## config.mk

```make
export PLATFORM = asap7
export DESIGN_NAME = jk_toggle_monitor_flat
export DESIGN_NICKNAME = d
export VERILOG_FILES = /design/src/rtl/jk_toggle_monitor_pkg.sv /design/src/rtl/jk_toggle_monitor_if.sv /design/src/rtl/jk_toggle_monitor_edge_det_sync.sv /design/src/rtl/jk_toggle_monitor.sv /design/src/flat_wrapper.sv
export SDC_FILE = /design/constraint.sdc
export NUM_CORES = 1
export LEC_CHECK = 0
export ABC_AREA = 1
export BUFFER_PORTS_ARGS = -buffer_cell BUFx2_ASAP7_75t_R
export CAP_MARGIN = 0
export CORE_ASPECT_RATIO = 0.9
export CORE_UTILIZATION = 63
export CORNER = TC
export CTS_BUF_LIST = BUFx2_ASAP7_75t_R BUFx4_ASAP7_75t_R BUFx8_ASAP7_75t_R
export CTS_CLUSTER_SIZE = 30
export DETAILED_ROUTE_END_ITERATION = 8
export HOLD_SLACK_MARGIN = 2.0
export PLACE_DENSITY = 0.86
export REMOVE_ABC_BUFFERS = 1
export SETUP_SLACK_MARGIN = 5.0
export SYNTH_ARGS = -nofsm -noshare
export SYNTH_HDL_FRONTEND = slang
export SYNTH_HIERARCHICAL = 1
export SYNTH_MINIMUM_KEEP_SIZE = 0
export SYNTH_SLANG_ARGS = --single-unit
```

## constraint.sdc

```tcl
# times in ps, capacitances in fF
create_clock -name clk -period 625 [get_ports clk]
set_input_delay 0 -clock clk [delete_from_list [all_inputs] [get_ports clk]]
set_output_delay 0 -clock clk [all_outputs]
set_load 3 [all_outputs]
```

## src/rtl/jk_toggle_monitor_pkg.sv

```systemverilog
// Shared types and defaults for the jk_toggle_monitor measurement block:
// FSM state encodings and default counter widths.
package jk_toggle_monitor_pkg;

    localparam int DEF_CNT_W = 8;
    localparam int DEF_WIN_W = 8;

    typedef enum logic [1:0] {
        IDLE = 2'd0,
        ARM  = 2'd1,
        MEAS = 2'd2,
        DONE = 2'd3
    } state_e;

endpackage

```

## src/rtl/jk_toggle_monitor_if.sv

```systemverilog
// Control/result bundle between a measurement requester (master) and the
// jk_toggle_monitor (slave).
interface jk_toggle_monitor_if
    import jk_toggle_monitor_pkg::*;
#(
    parameter int CNT_W = DEF_CNT_W,
    parameter int WIN_W = DEF_WIN_W
) ();

    logic             start;
    logic [WIN_W-1:0] win_len;
    logic             busy;
    logic             done;
    logic [CNT_W-1:0] rise_cnt;
    logic [CNT_W-1:0] fall_cnt;
    logic [WIN_W-1:0] high_cyc;

    modport master (
        output start, win_len,
        input  busy, done, rise_cnt, fall_cnt, high_cyc
    );

    modport slave (
        input  start, win_len,
        output busy, done, rise_cnt, fall_cnt, high_cyc
    );

endinterface

```

## src/rtl/jk_toggle_monitor_edge_det_sync.sv

```systemverilog
// edge_det_sync block: optional 2-flop synchronizer (JK_TOGGLE_MONITOR_SYNC_EN),
// q_prev register and rise/fall pulses; load refreshes q_prev without a pulse.
module jk_toggle_monitor_edge_det_sync (
    input  logic clk,
    input  logic rst,
    input  logic d,
    input  logic load,
    output logic q_s,
    output logic rise,
    output logic fall
);

    logic q_prev_q, q_prev_d;

`ifdef JK_TOGGLE_MONITOR_SYNC_EN
    logic meta_q, meta_d, sync_q, sync_d;

    always_comb begin
        meta_d = d;
        sync_d = meta_q;
    end

    always_ff @(posedge clk or posedge rst) begin
        if (rst) begin
            meta_q <= 1'b0;
            sync_q <= 1'b0;
        end else begin
            meta_q <= meta_d;
            sync_q <= sync_d;
        end
    end

    assign q_s = sync_q;
`else
    assign q_s = d;
`endif

    always_comb q_prev_d = q_s;

    always_ff @(posedge clk or posedge rst) begin
        if (rst) q_prev_q <= 1'b0;
        else     q_prev_q <= q_prev_d;
    end

    assign rise = ~load &  q_s & ~q_prev_q;
    assign fall = ~load & ~q_s &  q_prev_q;

endmodule

```

## src/rtl/jk_toggle_monitor.sv

```systemverilog
// Windowed rise/fall/high-cycle monitor for the jkff output; results presented
// with a done pulse. Define JK_TOGGLE_MONITOR_SYNC_EN to synchronize q_in.
//
// state | meaning
// IDLE  | waiting for start, results held
// ARM   | sample reference q, load remaining-cycle counter
// MEAS  | count edges and high cycles until the window ends
// DONE  | one-cycle done pulse, results valid
module jk_toggle_monitor
    import jk_toggle_monitor_pkg::*;
#(
    parameter int CNT_W = DEF_CNT_W,
    parameter int WIN_W = DEF_WIN_W
) (
    input  logic               clk,
    input  logic               rst,
    input  logic               q_in,
    jk_toggle_monitor_if.slave bus
);

    localparam logic [CNT_W-1:0] CNT_ONE = CNT_W'(1);
    localparam logic [WIN_W-1:0] WIN_ONE = WIN_W'(1);

    state_e           state_q, state_d;
    logic [WIN_W-1:0] win_q, win_d, rem_q, rem_d, high_q, high_d;
    logic [CNT_W-1:0] rise_q, rise_d, fall_q, fall_d;
    logic             busy_q, busy_d, done_q, done_d;
    logic             q_s, rise, fall, load;

    assign load = (state_q == ARM);

    jk_toggle_monitor_edge_det_sync u_edge (
        .clk  (clk),
        .rst  (rst),
        .d    (q_in),
        .load (load),
        .q_s  (q_s),
        .rise (rise),
        .fall (fall)
    );

    always_ff @(posedge clk or posedge rst) begin
        if (rst) begin
            state_q <= IDLE;
            win_q   <= '0;
            rem_q   <= '0;
            high_q  <= '0;
            rise_q  <= '0;
            fall_q  <= '0;
            busy_q  <= 1'b0;
            done_q  <= 1'b0;
        end else begin
            state_q <= state_d;
            win_q   <= win_d;
            rem_q   <= rem_d;
            high_q  <= high_d;
            rise_q  <= rise_d;
            fall_q  <= fall_d;
            busy_q  <= busy_d;
            done_q  <= done_d;
        end
    end

    always_comb begin
        state_d = state_q;
        win_d   = win_q;
        rem_d   = rem_q;
        high_d  = high_q;
        rise_d  = rise_q;
        fall_d  = fall_q;
        case (state_q)
            IDLE: begin
                if (bus.start) begin
                    win_d   = bus.win_len;
                    high_d  = '0;
                    rise_d  = '0;
                    fall_d  = '0;
                    state_d = (bus.win_len == '0) ? DONE : ARM;
                end
            end
            ARM: begin
                rem_d   = win_q;
                state_d = MEAS;
            end
            MEAS: begin
                // edge counters stick at all-ones; high_cyc is bounded by win_len
                if (rise && (rise_q != '1)) rise_d = rise_q + CNT_ONE;
                if (fall && (fall_q != '1)) fall_d = fall_q + CNT_ONE;
                if (q_s)                    high_d = high_q + WIN_ONE;
                rem_d = rem_q - WIN_ONE;
                if (rem_q == WIN_ONE) state_d = DONE;
            end
            DONE: state_d = IDLE;
            default: state_d = IDLE;
        endcase
        busy_d = (state_d != IDLE);
        done_d = (state_d == DONE);
    end

    assign bus.busy     = busy_q;
    assign bus.done     = done_q;
    assign bus.rise_cnt = rise_q;
    assign bus.fall_cnt = fall_q;
    assign bus.high_cyc = high_q;

endmodule

```

## src/flat_wrapper.sv

```systemverilog
// flat-port wrapper written by rule: the top's interface ports become plain ports
module jk_toggle_monitor_flat import jk_toggle_monitor_pkg::*;
#(
    parameter int CNT_W = DEF_CNT_W,
    parameter int WIN_W = DEF_WIN_W
)
  (clk, rst, q_in, bus_start, bus_win_len, bus_busy, bus_done, bus_rise_cnt, bus_fall_cnt, bus_high_cyc);
  jk_toggle_monitor_if #(.CNT_W(CNT_W), .WIN_W(WIN_W)) bus_i ();
  input  logic clk;
  input  logic rst;
  input  logic q_in;
  input wire logic [$bits(bus_i.start)-1:0] bus_start;
  input wire logic [$bits(bus_i.win_len)-1:0] bus_win_len;
  output wire logic [$bits(bus_i.busy)-1:0] bus_busy;
  output wire logic [$bits(bus_i.done)-1:0] bus_done;
  output wire logic [$bits(bus_i.rise_cnt)-1:0] bus_rise_cnt;
  output wire logic [$bits(bus_i.fall_cnt)-1:0] bus_fall_cnt;
  output wire logic [$bits(bus_i.high_cyc)-1:0] bus_high_cyc;
  assign bus_i.start = bus_start;
  assign bus_i.win_len = bus_win_len;
  assign bus_busy = bus_i.busy;
  assign bus_done = bus_i.done;
  assign bus_rise_cnt = bus_i.rise_cnt;
  assign bus_fall_cnt = bus_i.fall_cnt;
  assign bus_high_cyc = bus_i.high_cyc;
  jk_toggle_monitor #(.CNT_W(CNT_W), .WIN_W(WIN_W)) u_core (.clk(clk), .rst(rst), .q_in(q_in), .bus(bus_i));
endmodule
```

-- After elaboration in Yosys (flattened, before gate mapping)
Cells that the tools add are included.
W data, S select, Z words.
- $add $sub $neg: 4
- equality and inequality tests: 11
- multiplexer cells: 12
- bitwise logic cells: 7
- reductions and logical operators: 11
- operators with widths (kind ; number):
    $pmux W8 S2 ; 4
    $mux W8 ; 4
    $add A8 B1 Y8 const B ; 3
    $ne A8 B8 Y1 const B ; 2
    $reduce_and A3 Y1 ; 3
    $eq A8 B1 Y1 const B ; 1
    $logic_not A8 Y1 ; 1
    $pmux W2 S4 ; 1
    $sub A8 B1 Y8 const B ; 1
    $eq A2 B2 Y1 const B ; 3
    $mux W2 ; 3
    $reduce_bool A2 Y1 ; 3
    $and A1 B1 Y1 ; 4
    $ne A2 B1 Y1 const B ; 2
    $ne A2 B2 Y1 const B ; 2
    $not A1 Y1 ; 3
    $eq A2 B1 Y1 const B ; 1
    $logic_and A1 B1 Y1 ; 2
    $logic_not A2 Y1 ; 1
    $reduce_and A2 Y1 ; 1
- flip-flop bits (word level): 45
- output and inout port bits: 26
- logic and storage cells: 54

-- Logic depth before layout (Yosys ltp)
Gate-level depths: netlist of run 1.
- word-level depth: 7
- gate-level depth with buffers: 8
- mapped depth without buffers: 8

-- Cells and area by module
The synthesis of run 1 kept the hierarchy.
- by module, submodules not included (module ; times used ; cells each ; area an instance (µm²) ; sequential area each (µm²)):
    jk_toggle_monitor ; 1 ; 313 ; 42.924 ; 16.680
    jk_toggle_monitor_edge_det_sync ; 1 ; 7 ; 0.991 ; 0.379

-- Worst setup path before layout of run 1
Ideal clock, no wire load.
- kind: reg2reg
- start: register u_core.state_q[1]
- end: register u_core.fall_q[0] (netlist: u_core/bus.fall_cnt[0])
- arrival time: 233.4 ps
- setup slack: 364.1 ps
- cell stages (with the launch flop): 8
- path buffers: 0
- period minus slack after synthesis: 260.9 ps
- path through: DFFASRHQNx1 > INVx2 > NOR2x2 > NOR3x1 > NAND2x1 > AOI21x1 > NOR2x1 > AOI21x1
- word-level cells in the longest chain between the ends: 7
- elaborated cells on any way between the ends: 12
- classes of those cells: eq/ne (4); mux (1); bitwise (3); reduce/logical (4)
- ends and longest elaborated chain (element ; RTL line ; text):
    from (decl) ; jk_toggle_monitor.sv:24 ; state_e state_q, state_d;
    from (signal assigned) ; jk_toggle_monitor.sv:53 ; state_q <= state_d;
    $eq A2 B1 Y1 ; jk_toggle_monitor.sv:30 ; assign load = (state_q == ARM);
    named net u_core.load ; jk_toggle_monitor.sv:28 ; logic q_s, rise, fall, load;
    $not A1 Y1 ; jk_toggle_monitor_edge_det_sync.sv:46 ; assign fall = ~load & ~q_s & q_prev_q;
    $and A1 B1 Y1 (2 in a row) ; jk_toggle_monitor_edge_det_sync.sv:46 ;
    named net u_core.fall ; jk_toggle_monitor.sv:28 ;
    $logic_and A1 B1 Y1 ; jk_toggle_monitor.sv:88 ; if (fall && (fall_q != '1)) fall_d = fall_q + CNT_ONE;
    $ne A2 B1 Y1 (no source line) ; -- ;
    $reduce_and A3 Y1 (no source line) ; -- ;
    to (signal assigned) ; jk_toggle_monitor.sv:58 ; fall_q <= fall_d;
    to (decl) ; jk_toggle_monitor.sv:26 ; logic [CNT_W-1:0] rise_q, rise_d, fall_q, fall_d;
The timed path passes the listed nets, and every way through them passes these cells.
A chain may end at the register's enable or synchronous reset.

-- Worst setup path in the final report of run 1
- start: register u_core.state_q[0]
- end: register u_core.high_q[4] (netlist: u_core/bus.high_cyc[4])
- word-level cells in the longest chain between the ends: 3
- elaborated cells on any way between the ends: 7
- classes of those cells: eq/ne (3); mux (1); reduce/logical (3)
- ends and longest elaborated chain (element ; RTL line ; text):
    $eq A2 B2 Y1 / $logic_not A2 Y1 (equally long branches) ; jk_toggle_monitor.sv:71 ; case (state_q)
    $ne A2 B2 Y1 (no source line) / $reduce_bool A2 Y1 (equally long branches) ; -- ;
    $reduce_and A3 Y1 (no source line) ; -- ;
    to (signal assigned) ; jk_toggle_monitor.sv:56 ; high_q <= high_d;
    to (decl) ; jk_toggle_monitor.sv:25 ; logic [WIN_W-1:0] win_q, win_d, rem_q, rem_d, high_q, high_d;
Parallel ways exist; a longest one is shown, timed or not.

==> results of run 1 <==
layout make-up:
| class | instances | area [µm²] | area share |
|---|---|---|---|
| tie cells | 45 | 1.97 | 0.0380 |
| clock buffers | 5 | 0.365 | 0.00705 |
| flip-flops and latches | 45 | 17.1 | 0.330 |
| well taps | 58 | 1.69 | 0.0327 |
| multi-input cells | 216 | 23.2 | 0.449 |
| repair buffers | 71 | 5.19 | 0.100 |
| clock inverters | 3 | 0.204 | 0.00395 |
| inverters | 43 | 2.04 | 0.0395 |
metal layers:
metal / vias to the layer above / track usage / share of wire
M1: 1189 / - / -
M2: 1702 / 0.200 / 0.35
M3: 169 / 0.188 / 0.53
M4: 25 / 0.0284 / 0.097
M5: 0 / 0.0232 / 0.028
M6: 0 / 0 / 0
M7: - / 0 / 0
stage by stage:
step	hold WS (ps)	utilization	total power, mW	setup WS (ps)	instances
2_1_floorplan	-17.6	-	0.193	300	349
3_3_place_gp	0.990	0.712	0.215	283	445
3_5_place_dp	1.31	0.712	0.217	273	445
4_1_cts	2.52	0.755	0.256	269	486
5_1_grt	3.11	0.755	0.264	258	486
6_report	3.62	0.755	0.255	268	486
worst min-delay path, stage by stage:
cell and delay [ps]:
BUFx2 13, BUFx2 17, NOR2x1 10, AND4x1 17, AOI21x1 14, INVx1 9
registers in the layout, summed over array words and instances (netlist names):
| signal | count |
|---|---|
| u_core/bus.fall_cnt | 8 |
| u_core/bus.high_cyc | 8 |
| u_core/bus.rise_cnt | 8 |
| u_core/rem_q | 8 |
| u_core/win_q | 8 |
| u_core/state_q | 2 |
| u_core/bus.busy | 1 |
| u_core/bus.done | 1 |
| u_core/u_edge/q_prev_q | 1 |
cell families (layout without fill, tap and decap cells):
group,Yosys count,in the layout,synth area share
compound gates,81,81,0.204
simple gates,130,130,0.306
buf+inv,57,122,0.0810
other cells,2,45,0.00199
xor+xnor,5,5,0.0186
flops,45,45,0.388
path summary, 6_finish.rpt:
path / from / endpoint / slack [ps] / depth (start not counted)
worst min-delay path: bus_win_len[2] / u_core/state_q[1] / 4 / 6
worst max register to register: u_core/state_q[0] / u_core/bus.high_cyc[4] / 268 / 5
max in group asynchronous: rst / u_core/rem_q[6] / 474 / 7
worst min register to register: u_core/win_q[5] / u_core/win_q[5] / 57 / 1
worst max-delay path: u_core/state_q[0] / u_core/bus.high_cyc[4] / 268 / 5
min in group asynchronous: rst / u_core/u_edge/q_prev_q / 19 / 7
power by group through the flow:
stage / Clock [mW] / Combinational (mW) / Sequential [mW]
2_1_floorplan: 0 / 0.0809 / 0.112
3_3_place_gp: 0 / 0.101 / 0.114
3_5_place_dp: 0 / 0.102 / 0.115
4_1_cts: 0.0388 / 0.105 / 0.112
5_1_grt: 0.0413 / 0.110 / 0.113
6_report: 0.0385 / 0.104 / 0.112
cell usage in the layout (no fill, tap or decap), drive strengths merged:
cell / instances
NOR2: 58
BUF: 76
NOR3: 8
TIEHI: 45
OA22: 4
NAND2: 39
DFFASRHQN: 45
OAI21: 28
AND3: 7
AOI21: 18
AND2: 5
OR3: 4
XOR2: 5
AO221: 2
OAI22: 1
NAND3: 6
OA21: 8
INV: 46
AND4: 3
AO21: 20
==> results.yml, run 1 <==
power_and_ir_drop:
  pwr-share-clk: 0.151
  vdd_drop_max_uv: 1630
  combPwrFrac: 0.410
  p_int_mw: 0.138
  power.density_nw_per_um2: 4920
  power_frac_seq: 0.439
  p_leak_nw: 38.5
  swShare: 0.457
  power.switching_mw: 0.116
detailed_routing:
  m2Wirelength_um: 259
  routed_wl_um: 744
  firstDrtPassIters: 2
  drc_errors: 0
  vias: 3085
  drt_iter0_markers: 51
  ant_nets: 0
  drt-wirelength-per-cell_um: 1.53
  detail_route.vias_per_cell: 6.35
  m3_length_um: 391
  wl_m4_um: 72
critical_path:
  start_kind: "flop"
  max_stage_delay_ps: 109
  crit_buf_inv: 0
  critPathArrivalTime_ps: 395
  slowest_stage: "AND3x2"
  worstPathRequired_ps: 662
  worst-setup-path-type: "flop to flop"
  crit_chain: "AND3x2 -> NOR2x2 -> NOR2x2 -> OAI21x1 -> AOI21x1"
  cpMostUsedCell: "NOR2x2"
  crit_fanout: 29
  cp_top_family: "simple AND/OR/NAND/NOR gates"
  end_kind: "flop"
layout:
  n_antenna_cell: 0
  finalNetCount: 439
  stdcell_area_um2: 51.7
  fillerInstances: 358
  drive_gt1_frac: 0.292
  area_growth_pct: 17.8
timing:
  slew_headroom: 0.475
  setup-tns-final_ps: 0
  finalCriticalPeriod_ps: 357
  hold_viol: 0
  worstMarginPinSlew_ps: 168
  slew_viol_final: 0
  rsz0062_at_grt: "false"
  clock_skew_ps: 6.87
  finalSetupViolations: 0
  fmax_ghz: 2.80
  min_period_over_period: 0.572
yosys:
  synthArstFlopShare: 1.00
  ys_seq_area_frac: 0.388
  synth_most_common_cell: "NOR2x1"
  yosys_warnings: 34
  synth-seq-cells: 45
  yosys-top-cells-area: "DFFASRHQNx1 (39%), NOR2x1 (9.2%), OAI21x1 (7.4%), NAND2x1 (6.8%), AOI21x1 (4.8%)"
  syn-mean-instance-area_um2: 0.137
  synth_top_area_cell: "DFFASRHQNx1"
  ys_top_cells_by_count: "NOR2x1 (46), DFFASRHQNx1 (45), INVx1 (36)"
  ys_types: 29
  synth_cells: 320
  netlist.area_leader.share: 0.388
  synthesis.area_um2: 43.9
  synth_ff_type: "DFFASRHQNx1"
floorplanning:
  std_cell_rows: 29
  coreArea_um2: 68.5
  ios: 38
  die_h_um: 9.92
  fp.dieW_um: 10.8
  start_util: 0.641
  die_area_um2: 107
global_route:
  gr-usage-all-layers: 0.0902
  first_global_vias: 2812
  grt_max_degree: 30
  grt_pass1_wl_um: 1240
  grt.overflow.total: 0
worst_hold_path:
  hold_class: "primary input to flop"
clocking:
  cts_max_level: 2
  clk_pin_slew_worst_paths_ps: 41
  cts_setup_buffers: 0
  numCtsBuffers: 5
  root_buffer: "BUFx2"
  ctsLongestPathBuffers: 2
  hold_buffers: 33
  cts_tree: "built"
  cts_resized: 0
  clk_latency_ps: 58
  clkSinkCount: 45
job:
  cap_violations: 0
placed_design:
  gp_congestion: 0.553
  place_area_um2: 48.8
  dp_hpwl_um: 532
  portBuffers: 37
outcome:
  outcome: "completed"
Note: power is estimated with default switching activity, not from simulation.
==> run 2: changes to the inputs <==
--- a/config.mk
+++ b/config.mk
@@ -9,13 +9,13 @@
 export BUFFER_PORTS_ARGS = -buffer_cell BUFx2_ASAP7_75t_R
 export CAP_MARGIN = 0
 export CORE_ASPECT_RATIO = 0.9
-export CORE_UTILIZATION = 63
+export CORE_UTILIZATION = 61
 export CORNER = TC
 export CTS_BUF_LIST = BUFx2_ASAP7_75t_R BUFx4_ASAP7_75t_R BUFx8_ASAP7_75t_R
 export CTS_CLUSTER_SIZE = 30
 export DETAILED_ROUTE_END_ITERATION = 8
 export HOLD_SLACK_MARGIN = 2.0
-export PLACE_DENSITY = 0.86
+export PLACE_DENSITY = 0.84
 export REMOVE_ABC_BUFFERS = 1
 export SETUP_SLACK_MARGIN = 5.0
 export SYNTH_ARGS = -nofsm -noshare
==> constraint.sdc (replaced) <==
# times in ps, capacitances in fF
create_clock -name clk -period 330 [get_ports clk]
set_input_delay 0 -clock clk [delete_from_list [all_inputs] [get_ports clk]]
set_output_delay 0 -clock clk [all_outputs]
set_load 3 [all_outputs]
==> run 2 against run 1 <==
  * Utilization down 0.64 points
  * Critical path depth unchanged
  * Clock power up 89%
  * First-iteration DRC count down 12%
  * Clock-buffer cell count unchanged
  * Cell area up 0.99%
  * Maximum frequency up 24%
  * Largest cell class unchanged
==> results.yml, run 2 (synthesis gave the netlist of run 1 again) <==
placed_design:
  dp_hpwl_um: 565
  gp_congestion: 0.539
  portBuffers: 37
timing:
  min_period_over_period: 0.876
  finalCriticalPeriod_ps: 289
  finalSetupViolations: 0
  slew_headroom: 0.491
  clock_skew_ps: 6.93
  rsz0062_at_grt: "false"
  setup-tns-final_ps: 0
  slew_viol_final: 0
  fmax_ghz: 3.46
  worstMarginPinSlew_ps: 163
  hold_viol: 0
job:
  cap_violations: 0
floorplanning:
  start_util: 0.629
  coreArea_um2: 69.8
  fp.dieW_um: 10.9
  std_cell_rows: 29
  ios: 38
  die_area_um2: 110
  die_h_um: 10.0
critical_path:
  critPathArrivalTime_ps: 326
  crit_chain: "AND3x2 -> NOR2x2 -> NOR2x2 -> OAI21x1 -> AOI21x1"
  crit_fanout: 10
  cp_top_family: "simple AND/OR/NAND/NOR gates"
  crit_buf_inv: 0
  worstPathRequired_ps: 367
  worst-setup-path-type: "flop to flop"
  slowest_stage: "DFFASRHQNx1"
  start_kind: "flop"
  cpMostUsedCell: "NOR2x2"
  end_kind: "flop"
  max_stage_delay_ps: 92
layout:
  finalNetCount: 445
  area_growth_pct: 19.0
  n_antenna_cell: 0
  final_common_cell: "BUFx2"
  fillerInstances: 377
  final_cell_mix: "BUFx2 (76), NOR2x1 (46), DFFASRHQNx1 (45), TIEHIx1 (45), INVx1 (36)"
  drive_gt1_frac: 0.302
detailed_routing:
  ant_nets: 0
  vias: 3101
  drt-wirelength-per-cell_um: 1.57
  drc_errors: 0
  detail_route.vias_per_cell: 6.30
  firstDrtPassIters: 3
  drt_iter0_markers: 45
  routed_wl_um: 770
outcome:
  outcome: "completed"
clocking:
  cts_tree: "built"
  clkSinkCount: 45
  clk_pin_slew_worst_paths_ps: 44
  cts_setup_buffers: 0
  cts_max_level: 2
  root_buffer: "BUFx2"
  clk_latency_ps: 57
  ctsLongestPathBuffers: 2
  numCtsBuffers: 5
global_route:
  grt_max_degree: 45
  grt_pass1_wl_um: 1330
  first_global_vias: 2926
  grt.overflow.total: 0
  gr-usage-all-layers: 0.0913
power_and_ir_drop:
  finalPower_mw: 0.489
  vdd_drop_max_uv: 3250
  power.density_nw_per_um2: 9370
  p_leak_nw: 39.4
worst_hold_path:
  hold_class: "primary input to asynchronous set/reset pin"
-- run 2: cell types whose count changed in the layout (fill, tap and decap cells not counted), sizes merged --
cell,delta
BUF,+6
-- run 2: area by class of cell --
type	count	area (µm²)	share of cell area
clock buffer	5	0.365	0.00698
clock inverter	3	0.204	0.00391
inverter	43	2.04	0.0391
multi-input combinational	216	23.2	0.444
sequential	45	17.1	0.327
tap	58	1.69	0.0324
tie	45	1.97	0.0377
timing repair buffer	77	5.70	0.109
-- run 2: metrics by stage --
stage	worst slack, ps	std cells	instance area, µm²	util	hold slack (ps)
floorplan	4.94	349	44.3	-	-17.6
global placement	54.7	450	49.2	0.705	3.12
detailed placement	48.4	450	49.2	0.705	3.29
CTS	40.8	492	52.2	0.749	2.19
global route	29.2	492	52.2	0.749	3.40
finish	41.0	492	52.2	0.749	4.82
-- run 2: worst paths after layout --
path / endpoint / slack [ps] / depth (start not counted) / from
worst max-delay path: u_core/bus.high_cyc[4] / 41 / 5 / u_core/state_q[0]
worst min-delay path: u_core/u_edge/q_prev_q / 5 / 6 / rst
worst max register to register: u_core/bus.high_cyc[4] / 41 / 5 / u_core/state_q[0]
worst min register to register: u_core/win_q[5] / 55 / 1 / u_core/win_q[5]
max in group asynchronous: u_core/bus.rise_cnt[4] / 253 / 6 / rst
min in group clk: u_core/win_q[1] / 6 / 5 / bus_win_len[1]
-- run 2: what timing repair did --
item,CTS,global route
resized for setup,0,0
endpoints found under the setup margin,0,0
hold buffers,34,0
hold endpoints to repair,63,0
-- run 2: layer usage --
layer	vias up	global-route usage	wire length [µm]
M7	-	0	0
M2	1711	0.216	285
M6	0	0	0
M5	0	0.0214	19
M4	21	0.0235	74
M3	169	0.183	390
M1	1200	-	-
-- run 2: power breakdown --
part / leakage, nW / total [mW] / internal, mW / switching (mW)
Combinational: 31.0 / 0.215 / 0.0862 / 0.129
Sequential: 7.88 / 0.202 / 0.162 / 0.0401
Clock: 0.546 / 0.0726 / 0.0186 / 0.0539
Total: 39.4 / 0.489 / 0.266 / 0.223
-- run 2: worst min-delay path, delay by kind of cell --
kind / cells / cell delay, ps
buffers and inverters: 6 / 93
==> run 3: changes to the inputs <==
==> constraint.sdc (replaced) <==
# times in ps, capacitances in fF
create_clock -name clk -period 330 [get_ports clk]
set_input_delay 16.5 -clock clk [delete_from_list [all_inputs] [get_ports clk]]
set_output_delay 16.5 -clock clk [all_outputs]
set_load 3 [all_outputs]
==> run 3 against run 2 <==
  * Combinational power barely moved
  * Critical path depth unchanged
  * Sequential power is essentially flat
  * Worst hold slack gained 4.9 ps
  * Sequential share of layout area grew 0.40 points
  * Maximum frequency grew 0.78%
  * Sequential cell count unchanged
  * Critical endpoint unchanged
==> results.yml, run 3 (synthesis gave the netlist of run 1 again) <==
timing:
  rsz0062_at_grt: "false"
  setup-tns-final_ps: 0
  finalSetupViolations: 0
  slew_viol_final: 0
  min_period_over_period: 0.869
  slew_headroom: 0.503
  clock_skew_ps: 7.06
  worstMarginPinSlew_ps: 159
  finalCriticalPeriod_ps: 287
  fmax_ghz: 3.49
  hold_viol: 0
global_route:
  gr-usage-all-layers: 0.0873
  grt_max_degree: 45
  grt-busiest-layer: "M2"
  first_global_vias: 2924
  grtUsagem2: 0.196
  use_m3: 0.184
  grt_use_m4: 0.0235
  grt.overflow.total: 0
  grt_pass1_wl_um: 1270
power_and_ir_drop:
  vdd_drop_max_uv: 3450
  finalPower_mw: 0.497
  power.density_nw_per_um2: 9630
  p_leak_nw: 38.4
placed_design:
  place_area_um2: 49.3
  portBuffers: 37
  gp_congestion: 0.541
  dp_hpwl_um: 571
job:
  cap_violations: 0
detailed_routing:
  drt_iter0_markers: 80
  routed_wl_um: 757
  firstDrtPassIters: 4
  drc_errors: 0
  detail_route.vias_per_cell: 6.34
  drt-wirelength-per-cell_um: 1.57
  ant_nets: 0
  vias: 3050
critical_path:
  rrSetupSlack_ps: 43
  crit_start: "u_core/state_q[0]"
  reg2reg_depth: 5
  start_kind: "flop"
  reg2reg_to: "u_core/bus.high_cyc[4]"
  worstPathRequired_ps: 368
  worst-setup-path-type: "flop to flop"
  reg2reg_from: "u_core/state_q[0]"
  critPathArrivalTime_ps: 324
  end_kind: "flop"
  crit_fanout: 10
  cp-endpoint: "u_core/bus.high_cyc[4]"
clocking:
  clk_latency_ps: 57
  cts_setup_buffers: 0
  cts_tree: "built"
  clkSinkCount: 45
  root_buffer: "BUFx2"
  clk_pin_slew_worst_paths_ps: 40
  ctsLongestPathBuffers: 2
  cts_max_level: 2
  numCtsBuffers: 5
layout:
  stdcell_area_um2: 51.6
  area_growth_pct: 17.5
  fillerInstances: 383
  regArea_um2: 17.1
  n_antenna_cell: 0
  multi_input_area_um2: 23.2
  drive_gt1_frac: 0.284
  final_common_cell: "BUFx2"
  final_cell_mix: "BUFx2 (66), NOR2x1 (46), DFFASRHQNx1 (45), TIEHIx1 (45), INVx1 (36)"
  finalNetCount: 434
floorplanning:
  coreArea_um2: 69.8
  die_area_um2: 110
  std_cell_rows: 29
  die_h_um: 10.0
  ios: 38
  start_util: 0.629
  fp.dieW_um: 10.9
outcome:
  outcome: "completed"
worst_hold_path:
  hold_class: "primary input to flop"
run 3: cell count changes in the layout (fill, tap and decap cells not counted):
cell / before / now
INVx4: 2 / 1
INVx3: 2 / 3
BUFx8: 0 / 1
BUFx6f: 0 / 1
INVx2: 6 / 4
BUFx3: 6 / 5
BUFx2: 76 / 66
run 3: critical path, stage by stage, from the launching register on:
cell and delay (ps):
DFFASRHQNx1 91, AND3x2 68, NOR2x2 50, NOR2x2 27, OAI21x1 15, AOI21x1 14
run 3: metrics by stage:
stage | worst slack (ps) | cells | hold WS, ps | util
floorplan | 4.94 | 349 | -1.13 | -
finish | 43.2 | 481 | 9.70 | 0.740
global placement | 54.6 | 450 | 19.6 | 0.706
global route | 32.1 | 481 | 6.04 | 0.740
CTS | 42.9 | 481 | 7.20 | 0.740
detailed placement | 48.4 | 450 | 19.7 | 0.706
run 3: area by class of cell:
class	count	area share
clock buffers	7	0.0119
clock inverters	1	0.00141
inverters	43	0.0395
multi-input cells	216	0.450
flip-flops and latches	45	0.331
well taps	58	0.0328
tie cells	45	0.0381
repair buffers	66	0.0960
run 3: what timing repair did:
item / 4_1_cts / 5_1_grt
endpoints found under the setup margin: 0 / 0
endpoints found under the hold margin: 56 / 0
resized for setup: 0 / 0
hold buffers: 23 / 0
run 3: worst min path at each step:
stage                     cells past startpoint  slack [ps]            from                endpoint
final                                         4          10  bus_win_len[7]         u_core/win_q[7]
after detailed placement                      2          20             rst  u_core/u_edge/q_prev_q
after global placement                        2          20             rst  u_core/u_edge/q_prev_q
after floorplan                               1          -1             rst  u_core/u_edge/q_prev_q
after global routing                          4           6  bus_win_len[1]         u_core/win_q[1]
after CTS                                     4           7  bus_win_len[1]         u_core/win_q[1]
run 3: layer usage:
metal / vias up / share of wire / routed length, µm
M1: 1179 / - / -
M6: 0 / 0 / 0
M4: 23 / 0.10 / 79
M7: - / 0 / 0
M3: 200 / 0.52 / 393
M5: 0 / 0.021 / 16
M2: 1648 / 0.35 / 267
run 3: where the power goes:
part	internal [mW]	leakage (nW)	switching (mW)
sequential	0.162	7.88	0.0399
clock	0.0298	0.725	0.0517
combinational	0.0859	29.8	0.128
total	0.277	38.4	0.220
